[config.mk]
export PLATFORM = asap7
export DESIGN_NAME = regfile_64x32_flat
export DESIGN_NICKNAME = d
export VERILOG_FILES = /design/src/rtl/regfile_pkg.sv /design/src/rtl/regfile_64x32_if.sv /design/src/rtl/decoder_5x32.sv /design/src/rtl/mux_64x32x1.sv /design/src/rtl/regfile_64x32.sv /design/src/flat_wrapper.sv
export SDC_FILE = /design/constraint.sdc
export NUM_CORES = 2
export LEC_CHECK = 0
export CORE_ASPECT_RATIO = 1.4
export CORE_UTILIZATION = 55
export CORNER = BC
export DETAILED_ROUTE_END_ITERATION = 10
export DONT_BUFFER_PORTS = 1
export PLACE_DENSITY = 0.75
export SYNTH_ARGS = -nofsm -noshare
export SYNTH_HDL_FRONTEND = slang
export SYNTH_SLANG_ARGS = --single-unit
export TNS_END_PERCENT = 100
[constraint.sdc]
# times in ps, capacitances in fF
create_clock -name clk -period 280 [get_ports clk]
set_input_delay 28 -clock clk [delete_from_list [all_inputs] [get_ports clk]]
set_output_delay 28 -clock clk [all_outputs]
set_load 0.5 [all_outputs]
[src/rtl/regfile_pkg.sv]
// rtl/regfile_pkg.sv - shared types and constants for the 32x64 architectural register file
package regfile_pkg;

  localparam int        REG_W = 64;
  localparam int        NREGS = 32;
  localparam logic [4:0] XZR  = 5'd31;

  typedef logic [4:0]       reg_addr_t;
  typedef logic [REG_W-1:0] word_t;

endpackage

[src/rtl/regfile_64x32_if.sv]
// rtl/regfile_64x32_if.sv - write port and two read ports of the register file
interface regfile_64x32_if;
  import regfile_pkg::*;

  logic      RegWrite;
  reg_addr_t WriteRegister;
  word_t     WriteData;
  reg_addr_t ReadRegister1;
  reg_addr_t ReadRegister2;
  word_t     ReadData1;
  word_t     ReadData2;

  // decode stage side: drives addresses and write data, consumes operands
  modport master (
    output RegWrite, WriteRegister, WriteData, ReadRegister1, ReadRegister2,
    input  ReadData1, ReadData2
  );

  // register file side
  modport slave (
    input  RegWrite, WriteRegister, WriteData, ReadRegister1, ReadRegister2,
    output ReadData1, ReadData2
  );

endinterface

[src/rtl/decoder_5x32.sv]
// rtl/decoder_5x32.sv - enable-gated 5-to-32 one-hot decoder
module decoder_5x32 (
  input  logic [4:0]  in,
  input  logic        en,
  output logic [31:0] out
);

  // raise only the addressed line, and only when enabled; an unknown enable selects nothing
  always_comb begin
    out = '0;
    if (en) out[in] = 1'b1;
  end

endmodule

[src/rtl/mux_64x32x1.sv]
// rtl/mux_64x32x1.sv - one 64-bit 32:1 read mux over the register array
module mux_64x32x1
  import regfile_pkg::*;
(
  input  word_t [31:0] data,
  input  reg_addr_t    sel,
  output word_t        out
);

  assign out = data[sel];

endmodule

[src/rtl/regfile_64x32.sv]
// rtl/regfile_64x32.sv - 32x64 register file, one write port, two combinational read ports, XZR at 31
module regfile_64x32
  import regfile_pkg::REG_W;
  import regfile_pkg::XZR;
  import regfile_pkg::word_t;
#(
  parameter int WIDTH  = REG_W,
  parameter int NREGS  = 32,
  parameter bit BYPASS = 1'b1
) (
  input  logic                  clk,
  input  logic                  reset_n,
  regfile_64x32_if.slave        bus
);

  // A write is real only out of reset and never to XZR, so the decoder line for
  // entry 31 can never fire and the same vector doubles as the forwarding hit map.
  logic             wr_valid;
  logic [NREGS-1:0] wr_en;
  word_t [31:0]     reg_view;
  word_t            mux_rd1;
  word_t            mux_rd2;
  logic             hit1;
  logic             hit2;

  assign wr_valid = reset_n & bus.RegWrite & (bus.WriteRegister != XZR);

  decoder_5x32 u_wr_dec (
    .in  (bus.WriteRegister),
    .en  (wr_valid),
    .out (wr_en)
  );

  for (genvar i = 0; i < NREGS - 1; i++) begin : g_reg
    logic [WIDTH-1:0] q;

    // entry i: cleared asynchronously by reset, loaded when its decoder line fires
    always_ff @(posedge clk or negedge reset_n) begin
      if (!reset_n)      q <= '0;
      else if (wr_en[i]) q <= bus.WriteData;
    end

    assign reg_view[i] = q;
  end

  // XZR is a constant mux input, not storage
  assign reg_view[XZR] = '0;

  mux_64x32x1 u_rd1_mux (
    .data (reg_view),
    .sel  (bus.ReadRegister1),
    .out  (mux_rd1)
  );

  mux_64x32x1 u_rd2_mux (
    .data (reg_view),
    .sel  (bus.ReadRegister2),
    .out  (mux_rd2)
  );

  // Same-cycle forwarding: wr_en already excludes reset and XZR
  assign hit1 = BYPASS && wr_en[bus.ReadRegister1];
  assign hit2 = BYPASS && wr_en[bus.ReadRegister2];

  assign bus.ReadData1 = hit1 ? bus.WriteData : mux_rd1;
  assign bus.ReadData2 = hit2 ? bus.WriteData : mux_rd2;

endmodule
[src/flat_wrapper.sv]
// flat-port wrapper written by rule: the top's interface ports become plain ports
module regfile_64x32_flat import regfile_pkg::REG_W; import regfile_pkg::XZR; import regfile_pkg::word_t;
#(
  parameter int WIDTH  = REG_W,
  parameter int NREGS  = 32,
  parameter bit BYPASS = 1'b1
)
  (clk, reset_n, bus_RegWrite, bus_WriteRegister, bus_WriteData, bus_ReadRegister1, bus_ReadRegister2, bus_ReadData1, bus_ReadData2);
  regfile_64x32_if bus_i ();
  input  logic clk;
  input  logic reset_n;
  input wire logic [$bits(bus_i.RegWrite)-1:0] bus_RegWrite;
  input wire logic [$bits(bus_i.WriteRegister)-1:0] bus_WriteRegister;
  input wire logic [$bits(bus_i.WriteData)-1:0] bus_WriteData;
  input wire logic [$bits(bus_i.ReadRegister1)-1:0] bus_ReadRegister1;
  input wire logic [$bits(bus_i.ReadRegister2)-1:0] bus_ReadRegister2;
  output wire logic [$bits(bus_i.ReadData1)-1:0] bus_ReadData1;
  output wire logic [$bits(bus_i.ReadData2)-1:0] bus_ReadData2;
  assign bus_i.RegWrite = bus_RegWrite;
  assign bus_i.WriteRegister = bus_WriteRegister;
  assign bus_i.WriteData = bus_WriteData;
  assign bus_i.ReadRegister1 = bus_ReadRegister1;
  assign bus_i.ReadRegister2 = bus_ReadRegister2;
  assign bus_ReadData1 = bus_i.ReadData1;
  assign bus_ReadData2 = bus_i.ReadData2;
  regfile_64x32 #(.WIDTH(WIDTH), .NREGS(NREGS), .BYPASS(BYPASS)) u_core (.clk(clk), .reset_n(reset_n), .bus(bus_i));
endmodule
==> results.sh <==
export IMPL_dieArea_sq_um=3600
export IMPL_cts_tree="built"
export IMPL_drc_errors=0
export IMPL_yosysWarningCount=1
export IMPL_multi_input_area_sq_um=944
export IMPL_netlist_area_sq_um=1850
export IMPL_reg_largest_list="u_core.g.q: 1984 flops"
export IMPL_diodes=0
export IMPL_cts_sinks=1984
export IMPL_start_kind="input pin"
export IMPL_portBuffers=0
export IMPL_worst_path_max_delay_cell="BUFx24"
export IMPL_vias=157000
export IMPL_first_pass_iters=8
export IMPL_total_power_mw=34.9
export IMPL_ir_worst_vdd_mv=16.0
export IMPL_initial_utilization_pct=55.3
export IMPL_grt_use_total_pct=19.6
export IMPL_io_pins=210
export IMPL_die_y_um=70.6
export IMPL_routed_wl_um=62300
export IMPL_cp_slowest_stage_delay_ps=60
export IMPL_grt_max_degree=192
export IMPL_yosys_area_top_type="DFFASRHQNx1"
export IMPL_required_ps=252
export IMPL_finalSetupViolations=211
export IMPL_arrival_ps=416
export IMPL_violations="slew limit, setup timing"
export IMPL_status="finished with violations"
export IMPL_layout_nets=16700
export IMPL_crit_chain="BUFx24 -> BUFx12f -> XOR2x2 -> OR5x1 -> OA211x2 -> OR3x1 -> BUFx3 -> NAND3x2 -> BUFx6f -> BUFx12f -> OR4x1 -> AND4x2"
export IMPL_synth_seq_cells=1984
export IMPL_internal_power_mw=23.8
export IMPL_dp_hpwl_um=37000
export IMPL_r2r_start="u_core.g_reg[29].q[29]"
export IMPL_reg2reg_depth=4
export IMPL_clock_latency_ps=93
export IMPL_fin_skew_ps=0
export IMPL_ant_nets=0
export IMPL_synthCells=14400
export IMPL_power_frac_seq_pct=42.0
export IMPL_final_area_sq_um=2100
export IMPL_drive_gt1_share_pct=27.0
export IMPL_dpl_instance_area_sq_um=1960
export IMPL_yosysSeqAreaShare_pct=40.6
export IMPL_yosysTopAreaCellShare_pct=40.6
export IMPL_synth_area_leaders="DFFASRHQNx1 (41%), OA211x2 (11%), AO21x1 (11%)"
export IMPL_critPathCapture="bus_ReadData2[10]"
export IMPL_gp_congestion=0.626
export IMPL_p_sw_mw=11.0
export IMPL_worst_slew_pin_slew_ps=345
export IMPL_largest_register="u_core.g.q"
export IMPL_cts_buffer_depth=3
export IMPL_r2r_setup_slack_ps=165
export IMPL_placementRows=253
export IMPL_worst_setup_path_type="input pin to output port"
export IMPL_ys_types=39
export IMPL_period_minus_slack_ps=444
export IMPL_drv_slew=56
export IMPL_pwr_share_comb_pct=30.6
export IMPL_syn_avg_cell_area_sq_um=0.129
export IMPL_die_w_um=51.0
export IMPL_grt_pass1_wl_um=85200
export IMPL_core_sq_um=3350
export IMPL_leakage_nw=1170
export IMPL_n_fill_cell=17500
export IMPL_pwr_share_clk_pct=27.4
export IMPL_final_core_util_pct=62.6
export IMPL_drtIter0Drc=6506
export IMPL_power_density_nw_per_um2=16600
export IMPL_critPathMostFrequentCell="BUFx12f"
export IMPL_fmax_ghz=2.25
export IMPL_vias_per_cell=9.07
export IMPL_cp_max_fo=121
export IMPL_h_tree_depth=3
export IMPL_end_kind="output port"
export IMPL_area_delta_synth_final_pct=13.2
export IMPL_first_global_vias=131000
export IMPL_slew_limit_headroom_pct=-7.84
export IMPL_worst_slack_ps=-164
export IMPL_overflow=0
export IMPL_hold_path_class="input pin to register"
export IMPL_cp_startpoint="bus_ReadRegister2[1]"
export IMPL_swShare_pct=31.6
export IMPL_cap_violations=0
export IMPL_largest_reg_flops=1984
export IMPL_timing_rr_end="u_core.g_reg[29].q[29]"
export IMPL_path_clk_slew_ps=18
export IMPL_rsz0062_at_grt="true"
export IMPL_cts_root_buf="BUFx16f"
export IMPL_hold_viol_final=0
export IMPL_fin_crit_sh_pct=159
export IMPL_wl_per_cell_um=3.60
export IMPL_numCtsBuffers=98
export IMPL_regArea_sq_um=752
[cell families after synthesis]
| logic type | count (synthesis) | share of synthesized area, % |
|---|---|---|
| AOI/OAI and AO/OA | 4761 | 26.7 |
| xor gates and xnor gates | 6 | 0.0520 |
| and+or+nand+nor | 5036 | 24.0 |
| buffers and inverters | 2595 | 8.57 |
| DFF | 1984 | 40.6 |
| other | 1 | 0.00236 |
[power by group through the flow]
stage / clock (mW) / sequential [mW] / combinational [mW]
global route: 9.78 / 14.7 / 11.0
finish: 9.57 / 14.6 / 10.7
global placement: 0 / 14.8 / 9.52
floorplan: 0 / 14.6 / 8.53
CTS: 9.50 / 14.6 / 10.3
detailed placement: 0 / 14.8 / 9.62
[layout make-up]
class                   count  area share [%]
inverters                1075            2.26
clock buffers             133            2.39
clock inverters            49           0.249
well taps                 633           0.881
repair buffers           1653            9.13
flip-flops and latches   1984            35.9
tie cells                1984            4.14
multi-input cells        9803            45.0
[placed cells by master, fill, tap and decap left out, types with 32 or more instances in the layout]
cell         Yosys  final
OR2x2           32     32
OR4x1          126    124
OA33x2         146    146
BUFx24           0    123
OAI21x1         67     67
BUFx16f          0     47
BUFx3           19    545
BUFx2         1494    545
AO21x1        2345   2338
NOR2x1        1798   1797
NAND2x1       1755   1747
AND3x1         290    282
TIEHIx1          1   1984
AND2x2         394    377
BUFx6f           4    410
OR3x1          548    542
DFFASRHQNx1   1984   1984
INVx1         1075   1063
BUFx12f          0     59
OA21x2         188    188
AO32x1          44     44
OA211x2       1813   1813
OAI22x1         44     44
AND4x1          63     55
[cells in the mapped netlist]
library cell	count
AND2x2	394
AND3x1	290
AND3x4	1
AND4x1	63
AND5x1	8
AND5x2	3
AO211x2	1
AO21x1	2345
AO221x1	22
AO22x1	37
AO31x2	1
AO32x1	44
AO33x2	1
AOI211x1	8
AOI21x1	7
AOI221x1	18
AOI22x1	19
BUFx2	1494
BUFx3	19
BUFx4f	3
BUFx6f	4
DFFASRHQNx1	1984
INVx1	1075
NAND2x1	1755
NAND3x1	3
NOR2x1	1798
NOR3x1	1
OA211x2	1813
OA21x2	188
OA33x2	146
OAI21x1	67
OAI22x1	44
OR2x2	32
OR3x1	548
OR4x1	126
OR5x1	14
TIEHIx1	1
XNOR2x2	3
XOR2x2	3
[worst max-delay path: cells and delay by family]
kind,cells,cell delay (ps)
buffers and inverters,5,130
AND/OR/NAND/NOR,5,114
XOR/XNOR,1,19
AO/OA/AOI/OAI,1,27
[through the flow]
| stage | instances | setup slack [ps] | TNS (ps) | hold slack (ps) |
|---|---|---|---|---|
| finish | 17300 | -164 | -14842 | 11.4 |
| global route | 17300 | -136 | -12366 | 10.8 |
| CTS | 17200 | -101 | -11235 | 0.0182 |
| detailed placement | 16400 | -253 | -18373 | 33.0 |
| global placement | 16400 | -252 | -18351 | 33.0 |
| floorplan | 16400 | 2.13 | 0 | 11.1 |
[worst min path at each step]
stage	cells after the start	slack [ps]	start	end
CTS	7	0.02	bus_WriteData[37]	u_core.g_reg[1].q[37]
detailed placement	1	33	bus_WriteData[44]	u_core.g_reg[8].q[44]
floorplan	0	11	reset_n	u_core.g_reg[0].q[0]
global placement	1	33	bus_WriteData[44]	u_core.g_reg[13].q[44]
global route	7	11	bus_WriteData[36]	u_core.g_reg[14].q[36]
finish	5	11	bus_WriteData[39]	u_core.g_reg[26].q[39]
[timing repair]
action | CTS | global route
gates resized for setup | 143 | 115
endpoints found under the setup margin | 128 | 128
cloned | 42 | 37
pin swaps | 132 | 122
setup buffers | 70 | 43
hold buffers | 547 | 0
hold endpoints to repair | 2289 | 0
[per-layer routing]
layer / vias up / track usage, % / wire length (um)
M3: 17800 / 41.1 / 30700
M4: 1820 / 6.83 / 12900
M2: 85700 / 42.8 / 15800
M5: 69 / 5.15 / 2780
M1: 51700 / - / -
M7: - / 0.195 / 66
M6: 16 / 0.0325 / 78
No activity file was read; power rests on OpenSTA's default activity.
